[config.mk]
export PLATFORM = ihp-sg13g2
export DESIGN_NAME = alu_mc_core
export DESIGN_NICKNAME = d
export VERILOG_FILES = /design/src/rtl/alu_mc_pkg.sv /design/src/rtl/alu_mc_div.sv /design/src/rtl/alu_mc_core.sv
export SDC_FILE = /design/constraint.sdc
export NUM_CORES = 1
export LEC_CHECK = 0
export ABC_AREA = 1
export BUFFER_PORTS_ARGS = -buffer_cell sg13g2_buf_2
export CAP_MARGIN = 20
export CORE_ASPECT_RATIO = 0.7
export CORE_MARGIN = 25
export CORE_UTILIZATION = 40
export CTS_BUF_LIST = sg13g2_buf_2 sg13g2_buf_4 sg13g2_buf_8
export CTS_CLUSTER_DIAMETER = 120
export DETAILED_ROUTE_END_ITERATION = 8
export PLACE_DENSITY = 0.57
export SYNTH_ARGS = -nofsm -noshare
export SYNTH_HDL_FRONTEND = slang
export SYNTH_SLANG_ARGS = --single-unit
[constraint.sdc]
create_clock -name ALU_CLK -period 5.6 [get_ports ALU_CLK]
set_input_delay 1.68 -clock ALU_CLK [delete_from_list [all_inputs] [get_ports ALU_CLK]]
set_output_delay 1.68 -clock ALU_CLK [all_outputs]
set_load 0.01 [all_outputs]
[src/rtl/alu_mc_pkg.sv]
// -----------------------------------------------------------------------------
// alu_mc_pkg
//   Shared constants for the multi-cycle ALU core:
//     - ALU_FUNC operation codes (ALU_ADD .. ALU_RSVD)
//     - FSM state encoding (ST_IDLE, ST_DIV)
//     - result values returned by the compare operations
// -----------------------------------------------------------------------------
package alu_mc_pkg;

    // Operation codes presented on ALU_FUNC
    localparam logic [3:0] ALU_ADD  = 4'b0000;
    localparam logic [3:0] ALU_SUB  = 4'b0001;
    localparam logic [3:0] ALU_MUL  = 4'b0010;
    localparam logic [3:0] ALU_DIV  = 4'b0011;
    localparam logic [3:0] ALU_AND  = 4'b0100;
    localparam logic [3:0] ALU_OR   = 4'b0101;
    localparam logic [3:0] ALU_NAND = 4'b0110;
    localparam logic [3:0] ALU_NOR  = 4'b0111;
    localparam logic [3:0] ALU_XOR  = 4'b1000;
    localparam logic [3:0] ALU_XNOR = 4'b1001;
    localparam logic [3:0] ALU_CMPEQ = 4'b1010;
    localparam logic [3:0] ALU_CMPGT = 4'b1011;
    localparam logic [3:0] ALU_CMPLT = 4'b1100;
    localparam logic [3:0] ALU_SHR  = 4'b1101;
    localparam logic [3:0] ALU_SHL  = 4'b1110;
    localparam logic [3:0] ALU_RSVD = 4'b1111;

    // Core FSM encoding
    localparam logic [0:0] ST_IDLE = 1'b0;
    localparam logic [0:0] ST_DIV  = 1'b1;

    // Values returned by a true comparison
    localparam int CMP_EQ_VAL = 1;
    localparam int CMP_GT_VAL = 2;
    localparam int CMP_LT_VAL = 3;

endpackage

[src/rtl/alu_mc_div.sv]
// -----------------------------------------------------------------------------
// alu_mc_div
//   Iterative restoring divider, one quotient bit per clock.
//   start loads the operands; DATA_WIDTH iterations follow on the next
//   DATA_WIDTH rising edges. done is high during the cycle before the final
//   iteration edge, and quotient/remainder then present the result of that
//   final iteration combinationally so the parent can register it on the
//   same edge the divider retires.
//
// Ports:
//   ALU_CLK     in   clock
//   RST_SYNC_2  in   async active-low reset
//   start       in   load operands and begin (only asserted while idle)
//   dividend    in   DATA_WIDTH
//   divisor     in   DATA_WIDTH, must be non-zero when start is asserted
//   busy        out  iterations outstanding
//   done        out  next edge performs the last iteration
//   quotient    out  DATA_WIDTH, valid while done
//   remainder   out  DATA_WIDTH, valid while done
// -----------------------------------------------------------------------------
module alu_mc_div #(
    parameter int DATA_WIDTH = 8
) (
    input  logic                  ALU_CLK,
    input  logic                  RST_SYNC_2,
    input  logic                  start,
    input  logic [DATA_WIDTH-1:0] dividend,
    input  logic [DATA_WIDTH-1:0] divisor,
    output logic                  busy,
    output logic                  done,
    output logic [DATA_WIDTH-1:0] quotient,
    output logic [DATA_WIDTH-1:0] remainder
);

    localparam int CNT_W = $clog2(DATA_WIDTH);
    localparam logic [CNT_W-1:0] LAST_ITER = CNT_W'(DATA_WIDTH - 1);

    logic [DATA_WIDTH-1:0] rem_r;   // partial remainder
    logic [DATA_WIDTH-1:0] quo_r;   // dividend bits shift out, quotient bits shift in
    logic [DATA_WIDTH-1:0] dvs_r;
    logic [CNT_W-1:0]      cnt_r;
    logic                  busy_r;

    logic [DATA_WIDTH:0]   shifted;
    logic [DATA_WIDTH:0]   diff;
    logic                  qbit;

    // One restoring step. The partial remainder is always below the divisor,
    // so a W+1 bit difference is enough and its MSB is the borrow.
    always_comb begin
        shifted   = {rem_r, quo_r[DATA_WIDTH-1]};
        diff      = shifted - {1'b0, dvs_r};
        qbit      = ~diff[DATA_WIDTH];
        remainder = qbit ? diff[DATA_WIDTH-1:0] : shifted[DATA_WIDTH-1:0];
        quotient  = {quo_r[DATA_WIDTH-2:0], qbit};
    end

    assign busy = busy_r;
    assign done = busy_r && (cnt_r == LAST_ITER);

    // NOTE: state registers use non-blocking assignments so every register
    // samples the pre-edge values, independent of statement order.
    // NOTE: the datapath registers are reset as well as the control bits, so
    // an aborted division leaves no stale operands behind.
    always_ff @(posedge ALU_CLK or negedge RST_SYNC_2) begin
        if (!RST_SYNC_2) begin
            rem_r  <= '0;
            quo_r  <= '0;
            dvs_r  <= '0;
            cnt_r  <= '0;
            busy_r <= 1'b0;
        end else if (start) begin
            rem_r  <= '0;
            quo_r  <= dividend;
            dvs_r  <= divisor;
            cnt_r  <= '0;
            busy_r <= 1'b1;
        end else if (busy_r) begin
            rem_r <= remainder;
            quo_r <= quotient;
            cnt_r <= cnt_r + CNT_W'(1);
            if (cnt_r == LAST_ITER) begin
                busy_r <= 1'b0;
            end
        end
    end

endmodule

[src/rtl/alu_mc_core.sv]
// -----------------------------------------------------------------------------
// alu_mc_core
//   Multi-cycle register-file ALU. Every op except a non-zero divide completes
//   in one cycle; a non-zero divide runs on alu_mc_div for DATA_WIDTH cycles
//   while ALU_BUSY is high, and requests seen during that time are dropped.
//
// Optional feature: define ALU_MC_FLAGS_EN to add ALU_FLAGS = {N, C, Z}.
//
// Ports:
//   ALU_CLK        in   ALU domain clock
//   RST_SYNC_2     in   async active-low reset
//   ALU_EN         in   operation request
//   ALU_FUNC       in   [3:0] operation code (see alu_mc_pkg)
//   REG0, REG1     in   [DATA_WIDTH-1:0] operands A and B
//   ALU_BUSY       out  division in progress
//   ALU_OUT        out  [OUT_WIDTH-1:0] registered result
//   ALU_OUT_VALID  out  one-cycle pulse per completed operation
//   ALU_DIV_ERR    out  last result was a divide by zero
//   ALU_FLAGS      out  [2:0] {N, C, Z} (ALU_MC_FLAGS_EN only)
// -----------------------------------------------------------------------------
module alu_mc_core
    import alu_mc_pkg::*;
#(
    parameter int DATA_WIDTH = 8,
    parameter int OUT_WIDTH  = 2 * DATA_WIDTH
) (
    input  logic                  ALU_CLK,
    input  logic                  RST_SYNC_2,
    input  logic                  ALU_EN,
    input  logic [3:0]            ALU_FUNC,
    input  logic [DATA_WIDTH-1:0] REG0,
    input  logic [DATA_WIDTH-1:0] REG1,
    output logic                  ALU_BUSY,
    output logic [OUT_WIDTH-1:0]  ALU_OUT,
    output logic                  ALU_OUT_VALID,
    output logic                  ALU_DIV_ERR
`ifdef ALU_MC_FLAGS_EN
    ,
    output logic [2:0]            ALU_FLAGS
`endif
);

    logic [0:0]            state;
    logic                  accept;
    logic                  div_start;

    logic                  div_busy;
    logic                  div_done;
    logic [DATA_WIDTH-1:0] div_quo;
    logic [DATA_WIDTH-1:0] div_rem;
    logic [OUT_WIDTH-1:0]  div_result;

    logic [OUT_WIDTH-1:0]  op_a;
    logic [OUT_WIDTH-1:0]  op_b;
    logic [OUT_WIDTH-1:0]  sc_result;
    logic                  sc_err;

    assign ALU_BUSY   = div_busy;
    assign accept     = ALU_EN && !ALU_BUSY;
    assign div_start  = accept && (ALU_FUNC == ALU_DIV) && (REG1 != '0);
    assign div_result = {div_rem, div_quo};

    // Operands are zero-extended before every op, which is why the inverting
    // logic ops return all ones in the upper half.
    assign op_a = {{(OUT_WIDTH - DATA_WIDTH){1'b0}}, REG0};
    assign op_b = {{(OUT_WIDTH - DATA_WIDTH){1'b0}}, REG1};

    // NOTE: every output of this block is given a default first, so no path
    // through the case leaves a value unassigned and no latch is inferred.
    always_comb begin
        sc_result = '0;
        sc_err    = 1'b0;
        case (ALU_FUNC)
            ALU_ADD:  sc_result = op_a + op_b;
            ALU_SUB:  sc_result = op_a - op_b;
            ALU_MUL:  sc_result = op_a * op_b;
            // Only reaches the single-cycle path when REG1 is zero.
            ALU_DIV: begin
                sc_result = {REG0, {DATA_WIDTH{1'b1}}};
                sc_err    = 1'b1;
            end
            ALU_AND:   sc_result = op_a & op_b;
            ALU_OR:    sc_result = op_a | op_b;
            ALU_NAND:  sc_result = ~(op_a & op_b);
            ALU_NOR:   sc_result = ~(op_a | op_b);
            ALU_XOR:   sc_result = op_a ^ op_b;
            ALU_XNOR:  sc_result = ~(op_a ^ op_b);
            ALU_CMPEQ: sc_result = (REG0 == REG1) ? OUT_WIDTH'(CMP_EQ_VAL) : '0;
            ALU_CMPGT: sc_result = (REG0 >  REG1) ? OUT_WIDTH'(CMP_GT_VAL) : '0;
            ALU_CMPLT: sc_result = (REG0 <  REG1) ? OUT_WIDTH'(CMP_LT_VAL) : '0;
            ALU_SHR:   sc_result = op_a >> 1;
            ALU_SHL:   sc_result = op_a << 1;
            default:   sc_result = '0;
        endcase
    end

`ifdef ALU_MC_FLAGS_EN
    logic [2:0] sc_flags;

    always_comb begin
        sc_flags    = 3'b000;
        sc_flags[0] = (sc_result == '0);
        case (ALU_FUNC)
            ALU_ADD: begin
                sc_flags[1] = sc_result[DATA_WIDTH];
                sc_flags[2] = sc_result[DATA_WIDTH-1];
            end
            ALU_SUB: begin
                sc_flags[1] = (REG0 < REG1);
                sc_flags[2] = sc_result[DATA_WIDTH-1];
            end
            default: ;
        endcase
    end
`endif

    alu_mc_div #(
        .DATA_WIDTH (DATA_WIDTH)
    ) u_div (
        .ALU_CLK    (ALU_CLK),
        .RST_SYNC_2 (RST_SYNC_2),
        .start      (div_start),
        .dividend   (REG0),
        .divisor    (REG1),
        .busy       (div_busy),
        .done       (div_done),
        .quotient   (div_quo),
        .remainder  (div_rem)
    );

    always_ff @(posedge ALU_CLK or negedge RST_SYNC_2) begin
        if (!RST_SYNC_2) begin
            state         <= ST_IDLE;
            ALU_OUT       <= '0;
            ALU_OUT_VALID <= 1'b0;
            ALU_DIV_ERR   <= 1'b0;
`ifdef ALU_MC_FLAGS_EN
            ALU_FLAGS     <= 3'b000;
`endif
        end else begin
            ALU_OUT_VALID <= 1'b0;
            if (accept && !div_start) begin
                ALU_OUT       <= sc_result;
                ALU_DIV_ERR   <= sc_err;
                ALU_OUT_VALID <= 1'b1;
`ifdef ALU_MC_FLAGS_EN
                ALU_FLAGS     <= sc_flags;
`endif
            end else if ((state == ST_DIV) && div_done) begin
                // Final iteration lands in ALU_OUT on the divider's last edge.
                ALU_OUT       <= div_result;
                ALU_DIV_ERR   <= 1'b0;
                ALU_OUT_VALID <= 1'b1;
                state         <= ST_IDLE;
`ifdef ALU_MC_FLAGS_EN
                ALU_FLAGS     <= {2'b00, (div_result == '0)};
`endif
            end
            if (div_start) begin
                state <= ST_DIV;
            end
        end
    end

endmodule

Yosys cells after proc, flatten, opt, wreduce, memory -nomap -nowiden:

Cells that the tools add are included.

* bits in registers: 47
* input bits: 23
* word-level logic and storage cells: 77

* add/subtract/negate cells: 4
* $mul: 1
* $lt $le $gt $ge: 2
* equal/unequal tests: 17
* mux-type cells: 23
* bitwise gates (word level): 7
* reduce and logical (&&, ||, !) cells: 14

Operators by type and width (count)
* 16-bit case mux with 15 select lines: 1
* 8-bit NOT with 16-bit output: 3
* 8-bit two-way mux: 5
* 16-bit two-way mux: 2
* 4-bit == test, second input constant: 7
* 4-bit by 3-bit == test with 1-bit output, second input constant: 4
* 8-bit by 8-bit multiplier with 16-bit output: 1
* 1-bit two-way mux: 11
* 8-bit by 8-bit adder with 9-bit output: 1
* 8-bit by 8-bit subtractor with 9-bit output: 1
* 9-bit by 8-bit subtractor with 9-bit output: 1
* 8-bit bitwise AND: 1
* 4-bit by 2-bit == test with 1-bit output, second input constant: 2
* 8-bit == test: 1
* 8-bit > comparator: 1
* 8-bit < comparator: 1
* 8-bit bitwise OR: 1
* 8-bit nonzero test: 1
* 8-bit bitwise XOR: 1
* 1-bit logical AND: 6
* 3-bit two-way mux: 2
* 2-bit nonzero test: 3
* 4-bit by 1-bit == test with 1-bit output, second input constant: 1
* 4-bit logical NOT: 1
* other kinds (7): 9

Longest topological paths before layout:

Gate-level depths: netlist (run 1).

* depth after elaboration: 8
* mapped depth: 33
* depth with buffers taken out: 32

Hierarchy:

Synthesis (run 1) repeated with hierarchy kept, for this count alone.

* cell total of the unflattened synthesis: 987
* area, all modules: 10729.8 um2

Modules (own cells, without submodules)
* alu_mc_core: instances 1, cells each 787, area an instance 7890.4 um2, sequential area each 930.8 um2
* alu_mc_div: instances 1, cells each 200, area an instance 2839.3 um2, sequential area each 1371.7 um2

Least setup slack after synthesis (run 1):

No wires, ideal clock.

* path type: input port to flip-flop
* start: input port REG0[3]
* end: register ALU_OUT[15]
* setup time: 0.117 ns
* arrival: 3.652 ns
* required time: 5.483 ns
* slack: 1.830 ns
* stages: 22
* path buffers: 2
* path through: buf_8 -> buf_8 -> nand2_2 -> xor2_1 -> xor2_1 -> xor2_1 -> xor2_1 -> xnor2_1 -> xnor2_1 -> xor2_1 -> xnor2_1 -> xnor2_1 -> nand2_2 -> nand3_1 -> nand3_1 -> nand3_1 -> nand3_1 -> nand2_1 -> nand2_2 -> nand2_2 -> nand2_2 -> nand2_2

* word-level cells in the longest chain between the ends: 3
* elaborated cells on any way between the ends: 4
* those cells by class: add/sub: 1; mul: 1; mux: 2

RTL lines
* start: declaration: line alu_mc_core.sv:31 `input logic [DATA_WIDTH-1:0] REG0,`
* 8-bit by 8-bit multiplier with 16-bit output / 8-bit by 8-bit subtractor with 9-bit output (equally long branches): line alu_mc_core.sv:76, alu_mc_core.sv:75
* 16-bit case mux with 15 select lines *: line alu_mc_core.sv:73 `case (ALU_FUNC)`
* 16-bit two-way mux *: line alu_mc_core.sv:142 `if (accept && !div_start) begin`
* end signal: assignment: line alu_mc_core.sv:143 `ALU_OUT <= sc_result;`
* end signal: assignment: line alu_mc_core.sv:151 `ALU_OUT <= div_result;`
* end: declaration: line alu_mc_core.sv:34 `output logic [OUT_WIDTH-1:0] ALU_OUT,`

Mark *: on every way between the ends. The rest lies on a longest branch, timed or not.
A chain may end at the register's enable or synchronous reset.

Final worst setup path (run 1):

Same ends and word-level chain as after synthesis.

==> results of run 1 <==
-- per-layer routing --
layer / share of wire (%) / wire length (um) / up-vias
Metal1: - / - / 3252
Metal5: 0.095 / 24 / -
Metal3: 53 / 13300 / 130
Metal4: 2.1 / 534 / 4
Metal2: 45 / 11300 / 2781
-- Yosys cell counts --
| cell type | number | share of area (%) |
|---|---|---|
| a22oi_1 | 21 | 2.1 |
| buf_1 | 14 | 0.95 |
| buf_8 | 10 | 2.2 |
| buf_2 | 4 | 0.34 |
| dfrbpq_1 | 47 | 22 |
| nand3b_1 | 3 | 0.36 |
| o21ai_1 | 84 | 7.1 |
| or2_1 | 3 | 0.25 |
| a21oi_1 | 64 | 5.4 |
| and3_1 | 1 | 0.12 |
| and2_1 | 12 | 1.0 |
| xor2_1 | 30 | 4.1 |
| buf_16 | 4 | 1.7 |
| xnor2_1 | 57 | 7.7 |
| nor3_2 | 1 | 0.15 |
| nor4_1 | 4 | 0.41 |
| nand2_1 | 199 | 14 |
| nor2_1 | 90 | 6.1 |
| buf_4 | 4 | 0.54 |
| a221oi_1 | 10 | 1.4 |
| nand3_1 | 62 | 5.3 |
| a21oi_2 | 6 | 0.82 |
| nand2b_1 | 18 | 1.5 |
| inv_1 | 139 | 7.1 |
| nand2_2 | 32 | 3.3 |
| nand4_1 | 13 | 1.3 |
| a21o_1 | 9 | 1.1 |
| nor2b_1 | 12 | 1.0 |
| inv_2 | 5 | 0.34 |
| nand2b_2 | 1 | 0.14 |
| nor3_1 | 8 | 0.68 |
| nor2_2 | 3 | 0.31 |
-- flip-flops by register name (all words and copies together) (netlist names) --
| register | cells |
|---|---|
| ALU_OUT | 16 |
| ALU_OUT_VALID | 1 |
| u_div.dvs_r | 8 |
| ALU_DIV_ERR | 1 |
| state | 1 |
| u_div.quo_r | 8 |
| u_div.busy | 1 |
| u_div.rem_r | 8 |
| u_div.cnt_r | 3 |
-- layout make-up --
cell class,count,area (sq um)
inverter,144,793
timing repair buffer,81,662
clock buffer,9,212
multi-input combinational,743,6970
fill,1756,14800
sequential,47,2300
clock inverter,1,5.44
-- cells by family (layout without fill, tap and decap cells) --
| logic type | after synthesis | after routing |
|---|---|---|
| compound gates | 194 | 194 |
| xor+xnor | 87 | 87 |
| buf+inv | 180 | 235 |
| flops | 47 | 47 |
| simple gates | 462 | 462 |
-- tightest hold or removal path: cells and delay by family (launching register included) --
kind             cells  cell delay [ps]
flip-flops           1              170
AND/OR/NAND/NOR      1               40
AO/OA/AOI/OAI        1               40
-- per-stage QoR --
stage | utilization [%] | std cells | cell area (sq um) | setup slack, ps | total power, mW
after floorplan | - | 970 | 10700 | 1830 | 1.35
after global placement | 41.7 | 1015 | 10700 | 1230 | 1.56
after detailed placement | 41.7 | 1015 | 10700 | 1170 | 1.57
after CTS | 42.6 | 1025 | 10900 | 1360 | 1.78
after global routing | 42.6 | 1025 | 10900 | 1030 | 1.92
final | 42.6 | 1025 | 10900 | 1320 | 1.78
-- worst paths after layout --
kind | cells past startpoint | end
max in group asynchronous | 4 | ALU_OUT[11]
max reg2reg | 22 | ALU_OUT[9]
min in group asynchronous | 1 | u_div.quo_r[7]
min | 2 | ALU_OUT[5]
max | 29 | ALU_OUT[15]
min reg2reg | 2 | ALU_OUT[5]
-- report_power, final --
part	switching (mW)	internal [mW]
clock network	0.0849	0.119
registers	0.0699	0.662
logic	0.514	0.328
==> flow_summary_export.csv, run 1 <==
group,metric,value,unit
clocking,cts_resized,0,
setup_path,cp_common_cell,"nand2_2",
final_layout,diodes,0,
clocking,postCtsSetupRepairBufs,0,
grt,metal3_usage,14.1,%
yosys,yosys_register_bits,47,
power_and_ir_drop,irDropWorstVdd,0.00285,V
power_and_ir_drop,power.density,162,nW/um^2
min_path,min-delay-start,"ALU_OUT[5]",
setup_path,cp_num_buf_inv,4,
flow_run,cap_violations,0,
clocking,cts_buffer_depth,2,
yosys,ys_warn_count,1,
placement,port_buffers,41,
clocking,clk_pin_slew,30,ps
drt,vias,6167,
yosys,syn_inst,970,
placement,gp_congestion,0.504,
final_layout,final_common_cell,"nand2_1",
drt,wire_per_inst,24.5,um
grt,grt_use_total,7.28,%
drt,routed_wl,25200,um
yosys,synth_xor_area_share,11.8,%
yosys,synth_compound_area_share,18.0,%
timing,skew,2.35,ps
grt,grt_pass1_wl,39500,um
timing,drv_fanout,0,
timing,hold_viol,0,
setup_path,end_kind,"flop",
grt,first_global_vias,6305,
grt,grtUsagemetal4,0,%
timing,fmax,0.234,GHz
power_and_ir_drop,power_leakage,939,nW
setup_path,cp-start-kind,"primary input",
setup_path,required,5660,ps
setup_path,cp_data_arrival_time,4340,ps
timing,setup_tns,0,ps
clocking,numCtsBuffers,9,
die,std_cell_rows,35,
final_layout,drive_above_1_share,9.56,%
drt,via_per_inst,6.02,
yosys,synthSimpleGateAreaFrac,35.5,%
timing,slew_headroom,81.2,%
grt,use_metal2,15.1,%
timing,rsz0062_at_grt,"no",
final_layout,area_growth,2.50,%
timing,setup_viol,0,
clocking,cts_root_buffer,"buf_8",
setup_path,cp_max_fo,8,
clocking,h-tree-depth,3,
timing,fin_crit_sh,76.4,%
setup_path,crit_type,"primary input to flop",
clocking,cts_tree,"built",
yosys,synthesis.area,10700,sq um
timing,whs,284,ps
yosys,ys_seq_area_share,21.6,%
setup_path,r2r_start,"u_div.rem_r[0]",
yosys,synth.area.mux_share,0,%
final_layout,nets,1049,
drt,firstDrtPassIters,5,
die,start_util,41.5,%
clocking,hold_buffers,0,
min_path,hold_class,"flop to flop",
timing,worst_pin_slew,473,ps
timing,fin_crit,4280,ps
drt,drtAntennaViolNets,0,
setup_path,critPathLaunch,"REG0[3]",
final_layout,layout_common_cells,"nand2_1, inv_1, nor2_1",
yosys,synth_fp_nets,993,
drt,drc,0,
setup_path,rrSetupSlack,3000,ps
clocking,cts_sinks,47,
die,die_h,187,um
setup_path,cp_top_family,"simple AND/OR/NAND/NOR gates",
die,taps,0,
setup_path,critPathMaxStageDelay,230,ps
die,ioPinCount,42,
grt,grt_start_max_net_pins,9,
grt,grt_busiest_layer,"Metal2",
placement,dp_hpwl,20900,um
status,outcome,"finished clean",
yosys,ys_types,32,
timing,slew_viol_final,0,
yosys,synth.avg_cell_area,11.0,sq um
die,core,25700,sq um
die,die_x,245,um
clocking,clk_latency,180,ps
grt,overflow,0,
setup_path,slowest_stage,"buf_1",
drt,initialDrtViolationCount,295,
yosys,synth_comb_area_leader,"simple AND/OR/NAND/NOR gates",
die,dieArea,45800,sq um
grt,grt_antenna_before_repair,0,
No activity file was read; power rests on OpenSTA's default activity.
==> run 2: changes to the inputs <==
- clock period: 5.6 -> 4.1 ns (I/O delays scaled with it)
==> flow_summary_export.csv, run 2 (synthesis results as in run 1) <==
group,metric,value,unit
status,outcome,"finished clean",
power_and_ir_drop,power.density,220,nW/um^2
drt,firstDrtPassIters,4,
final_layout,drive_above_1_share,9.78,%
die,core,25700,sq um
setup_path,cp_data_arrival_time,3740,ps
setup_path,cp_num_buf_inv,3,
setup_path,critPathMaxStageDelay,230,ps
timing,hold_viol,0,
clocking,cts_resized,0,
grt,grt_use_total,7.30,%
setup_path,end_kind,"flop",
placement,gp_congestion,0.504,
power_and_ir_drop,internal_power,1.52,mW
grt,grt_start_max_net_pins,9,
clocking,clk_latency,170,ps
setup_path,critPathLaunch,"REG0[1]",
clocking,cts_buffer_depth,2,
clocking,cts_sinks,47,
placement,port_buffers,41,
final_layout,largest_reg_flops,16,
final_layout,finish.utilization,42.8,%
timing,slew_viol_final,0,
placement,dp_hpwl,21100,um
drt,metal2_length,11300,um
flow_run,cap_violations,0,
die,die_x,245,um
drt,wl_metal3,13400,um
clocking,cts_tree,"built",
setup_path,cp_common_cell,"nand2_2",
setup_path,cp_max_fo,8,
timing,rsz0062_at_grt,"no",
drt,initialDrtViolationCount,224,
timing,fin_crit,3680,ps
clocking,hold_buffers,0,
setup_path,r2r_start,"u_div.rem_r[0]",
timing,slew_headroom,83.1,%
min_path,min-delay-start,"ALU_OUT[5]",
drt,routed_wl,25200,um
final_layout,fillers,1727,
clocking,numCtsBuffers,9,
final_layout,design_area,11000,sq um
setup_path,crit_type,"primary input to flop",
power_and_ir_drop,p_seq_share,41.2,%
clocking,postCtsSetupRepairBufs,0,
grt,overflow,0,
timing,drv_fanout,0,
timing,fmax,0.272,GHz
timing,skew,5.24,ps
die,taps,0,
grt,first_global_vias,6374,
setup_path,cp-start-kind,"primary input",
drt,via_per_inst,5.89,
final_layout,nets,1057,
die,std_cell_rows,35,
timing,setup_viol,0,
timing,fin_crit_sh,89.7,%
grt,grt_antenna_before_repair,0,
final_layout,diodes,0,
clocking,clk_pin_slew,30,ps
final_layout,layout_common_cells,"nand2_1, inv_1, nor2_1",
final_layout,final_common_cell,"nand2_1",
setup_path,cp_top_family,"simple AND/OR/NAND/NOR gates",
die,dieArea,45800,sq um
power_and_ir_drop,pwr-share-comb,47.5,%
power_and_ir_drop,power_leakage,945,nW
placement,place_area,10800,sq um
grt,grt_pass1_wl,39700,um
final_layout,top_register,"ALU_OUT",
power_and_ir_drop,p_clk_share,11.3,%
timing,whs,289,ps
min_path,hold_class,"flop to flop",
drt,wire_per_inst,24.4,um
setup_path,required,4160,ps
die,start_util,41.5,%
final_layout,area_growth,3.09,%
die,die_h,187,um
drt,wl_metal4,422,um
power_and_ir_drop,power.switching,0.907,mW
timing,worst_pin_slew,423,ps
drt,drtAntennaViolNets,0,
drt,drc,0,
power_and_ir_drop,p_sw_share,37.4,%
timing,setup_tns,0,ps
setup_path,slowest_stage,"buf_1",
clocking,h-tree-depth,3,
power_and_ir_drop,irDropWorstVdd,0.00671,V
clocking,cts_root_buffer,"buf_8",
drt,vias,6087,
die,ioPinCount,42,
## run 2: cell count changes in the layout (fill, tap and decap cells not counted)
cell | before | now
buf_1 | 40 | 45
buf_2 | 41 | 44
## run 2: through the flow
stage	power [mW]	worst slack (ps)	instances
floorplan	1.85	780	970
global placement	2.14	352	1023
detailed placement	2.15	287	1023
CTS	2.43	484	1033
global route	2.61	114	1033
finish	2.42	424	1033
## run 2: path summary, 6_finish.rpt
check | to | slack, ps | cells past startpoint
worst min register to register | ALU_OUT[5] | 290 | 2
worst max-delay path | ALU_OUT[15] | 420 | 26
max in group asynchronous | u_div.rem_r[2] | 2090 | 4
min in group asynchronous | u_div.dvs_r[0] | 1290 | 1
worst min-delay path | ALU_OUT[5] | 290 | 2
worst max register to register | ALU_OUT[9] | 1580 | 22
## run 2: final cells by class
cell class	instances	area, sq um	area share [%]
multi-input combinational	743	6970	63.3
timing repair buffer	89	726	6.59
clock buffer	9	212	1.93
clock inverter	1	5.44	0.0494
inverter	144	793	7.20
sequential	47	2300	20.9
## run 2: metal layers
| metal | vias to the layer above | track usage, % | share of wire (%) |
|---|---|---|---|
| Metal1 | 3275 | - | - |
| Metal2 | 2746 | 14.8 | 45 |
| Metal3 | 66 | 14.3 | 53 |
| Metal4 | 0 | 0 | 1.7 |
| Metal5 | - | 0 | 0 |
## run 2: power groups by stage
stage | sequential [mW] | combinational, mW | clock (mW)
floorplan | 0.992 | 0.855 | 0
global placement | 1.01 | 1.13 | 0
detailed placement | 1.00 | 1.15 | 0
CTS | 1.00 | 1.15 | 0.278
global route | 1.02 | 1.30 | 0.295
finish | 0.998 | 1.15 | 0.274
## run 2: worst reg2reg max path, delay by kind of cell, from the launching register on
family,cells,stage delay (ps)
compound gates,10,940
simple gates,9,850
buf+inv,2,260
flops,1,220
xor+xnor,1,120
==> run 3: changes to the inputs <==
- ABC_AREA: 1 -> unset
- clock period: 4.1 -> 3.9 ns (I/O delays scaled with it)
==> flow_summary_export.csv, run 3 <==
group,metric,value,unit
final_layout,final_common_cell,"nand2_1",
timing,timing.final.ws_setup,243,ps
final_layout,layout_common_cells,"nand2_1, o21ai_1, buf_1",
power_and_ir_drop,power.density,212,nW/um^2
setup_path,path_cells,"buf_2 > buf_1 > buf_1 > buf_1 > and2_1 > a21oi_1 > a21oi_1 > a21oi_1 > nor2_1 > a21o_1 > o21ai_1 > nand2_1 > a21o_1 > a21oi_1 > a21oi_1 > o21ai_1 > nand2b_1 > a221oi_1 > o21ai_1",
timing,hold_viol,0,
drt,wire_per_inst,25.9,um
placement,dp_hpwl,23000,um
grt,grtUsagemetal4,0.198,%
power_and_ir_drop,p_seq_share,39.9,%
yosys,ys_seq_area_share,19.6,%
yosys,ys_top_cells_by_area,"dfrbpq_1, xnor2_1, nand2_1, o21ai_1, a21oi_1",
grt,grt_pass1_wl,45200,um
setup_path,crit_type,"primary input to flop",
setup_path,cp_data_arrival_time,3710,ps
yosys,synthTopCellsByCount,"nand2_1, o21ai_1, xnor2_1",
final_layout,diodes,0,
setup_path,critPathMaxStageDelay,200,ps
placement,port_buffers,41,
timing,fmax,0.273,GHz
clocking,clk_pin_slew,30,ps
die,die_x,255,um
power_and_ir_drop,power.switching,0.969,mW
final_layout,largest_reg_flops,16,
power_and_ir_drop,internal_power,1.65,mW
clocking,cts_tree,"built",
yosys,synthesis.area,11700,sq um
die,die_h,193,um
final_layout,fillers,1931,
drt,drtAntennaViolNets,0,
placement,place_inst,1071,
yosys,synth_fp_nets,1034,
setup_path,cp-start-kind,"primary input",
timing,fin_crit,3660,ps
final_layout,drive_above_1_share,6.45,%
power_and_ir_drop,pwr-share-comb,48.9,%
timing,drv_fanout,0,
die,dieArea,49300,sq um
yosys,yosys.cell_count.top_type,"nand2_1",
clocking,clk_latency,180,ps
power_and_ir_drop,fin_total_pwr,2.62,mW
setup_path,end_kind,"flop",
final_layout,top_register,"ALU_OUT",
clocking,h-tree-depth,3,
yosys,synth.avg_cell_area,11.6,sq um
timing,fin_crit_sh,93.8,%
grt,grt_use_total,7.65,%
drt,firstDrtPassIters,4,
flow_run,cap_violations,0,
die,taps,0,
grt,grt_busiest_layer,"Metal2",
grt,overflow,0,
setup_path,cp_common_cell,"a21oi_1",
drt,vias,6953,
drt,via_per_inst,6.41,
clocking,cts_resized,0,
die,core,28500,sq um
die,ioPinCount,42,
placement,dpl_worst_slack,-23.4,ps
die,std_cell_rows,37,
timing,slew_viol_final,0,
clocking,numCtsBuffers,9,
power_and_ir_drop,power_leakage,1040,nW
drt,initialDrtViolationCount,385,
die,start_util,41.2,%
timing,skew,4.53,ps
status,outcome,"finished clean",
final_layout,nets,1109,
setup_path,required,3950,ps
grt,grt_start_max_net_pins,9,
yosys,ys_types,33,
drt,routed_wl,28100,um
grt,first_global_vias,7238,
grt,metal3_usage,14.2,%
timing,slew_headroom,85.1,%
yosys,synth_area_leader_cell,"dfrbpq_1",
setup_path,slowest_stage,"buf_1",
clocking,cts_root_buffer,"buf_8",
grt,use_metal2,16.3,%
yosys,syn_inst,1011,
placement,gp_congestion,0.492,
min_path,hold_class,"flop to flop",
final_layout,fin_cells,1085,
timing,setup_viol,0,
drt,drc,0,
setup_path,cp_max_fo,8,
timing,worst_pin_slew,373,ps
power_and_ir_drop,p_sw_share,37.0,%
power_and_ir_drop,p_clk_share,11.2,%
clocking,cts_sinks,47,
yosys,yosys_register_bits,47,
yosys,synth_ff_type,"dfrbpq_1",
yosys,synth.top_cell.area_share,19.6,%
timing,rsz0062_at_grt,"no",
yosys,ys_warn_count,1,
grt,grt_antenna_before_repair,0,
clocking,cts_buffer_depth,2,
power_and_ir_drop,irDropWorstVdd,0.00299,V
final_layout,area_growth,5.42,%
run 3: power by group through the flow:
stage          Sequential, mW  Clock (mW)  Combinational [mW]
6_report                 1.05       0.293                1.28
5_1_grt                  1.07       0.311                1.43
4_1_cts                  1.05       0.300                1.27
3_5_place_dp             1.05           0                1.26
3_3_place_gp             1.05           0                1.26
2_1_floorplan            1.04           0               0.929
run 3: worst paths after layout:
path | startpoint | slack, ps | to | cells after the start
max | REG0[0] | 240 | ALU_OUT[7] | 19
max reg2reg | u_div.quo_r[7] | 1460 | ALU_OUT[11] | 15
min in group asynchronous | RST_SYNC_2 | 1220 | ALU_OUT_VALID | 1
min | ALU_OUT[9] | 280 | ALU_OUT[9] | 2
max in group asynchronous | RST_SYNC_2 | 1890 | ALU_OUT[12] | 4
min reg2reg | ALU_OUT[9] | 280 | ALU_OUT[9] | 2
run 3: critical path: cells and delay by family:
kind / cells / cell delay [ps]
AOI/OAI and AO/OA: 11 / 1350
buffers and inverters: 4 / 670
and+or+nand+nor: 4 / 520
run 3: area by class of cell:
class                      count  area [sq um]  area share, %
timing repair buffer         148          1230           9.92
clock buffer                   9           212           1.72
clock inverter                 1          5.44         0.0440
sequential                    47          2300           18.6
inverter                      38           207           1.67
multi-input combinational    842          8420           68.0
run 3: through the flow:
stage	setup TNS, ps	util, %	cell area [sq um]	hold WS, ps
after floorplan	0	-	11700	275
after global placement	0	42.5	12100	278
after detailed placement	-23.4	42.5	12100	276
after CTS	0	43.3	12300	284
after global routing	0	43.4	12400	298
final	0	43.4	12400	280
run 3: timing repair:
| item | in CTS | in global routing |
|---|---|---|
| setup endpoints to repair | 0 | 6 |
| setup buffers | 0 | 4 |
| hold buffers | 0 | 0 |
run 3: cells by family (layout without fill, tap and decap cells):
family | Yosys count | in the layout | share of synthesized area, %
DFF | 47 | 47 | 19.6
muxes | 6 | 6 | 0.927
xor gates and xnor gates | 127 | 127 | 15.7
and+or+nand+nor | 435 | 435 | 31.3
AOI/OAI and AO/OA | 274 | 274 | 23.8
buffers and inverters | 122 | 196 | 8.66
run 3: metal layers:
| layer | vias to the layer above | wire length (um) |
|---|---|---|
| Metal2 | 3216 | 12900 |
| Metal4 | 0 | 636 |
| Metal1 | 3632 | - |
| Metal5 | - | 0 |
| Metal3 | 105 | 14600 |
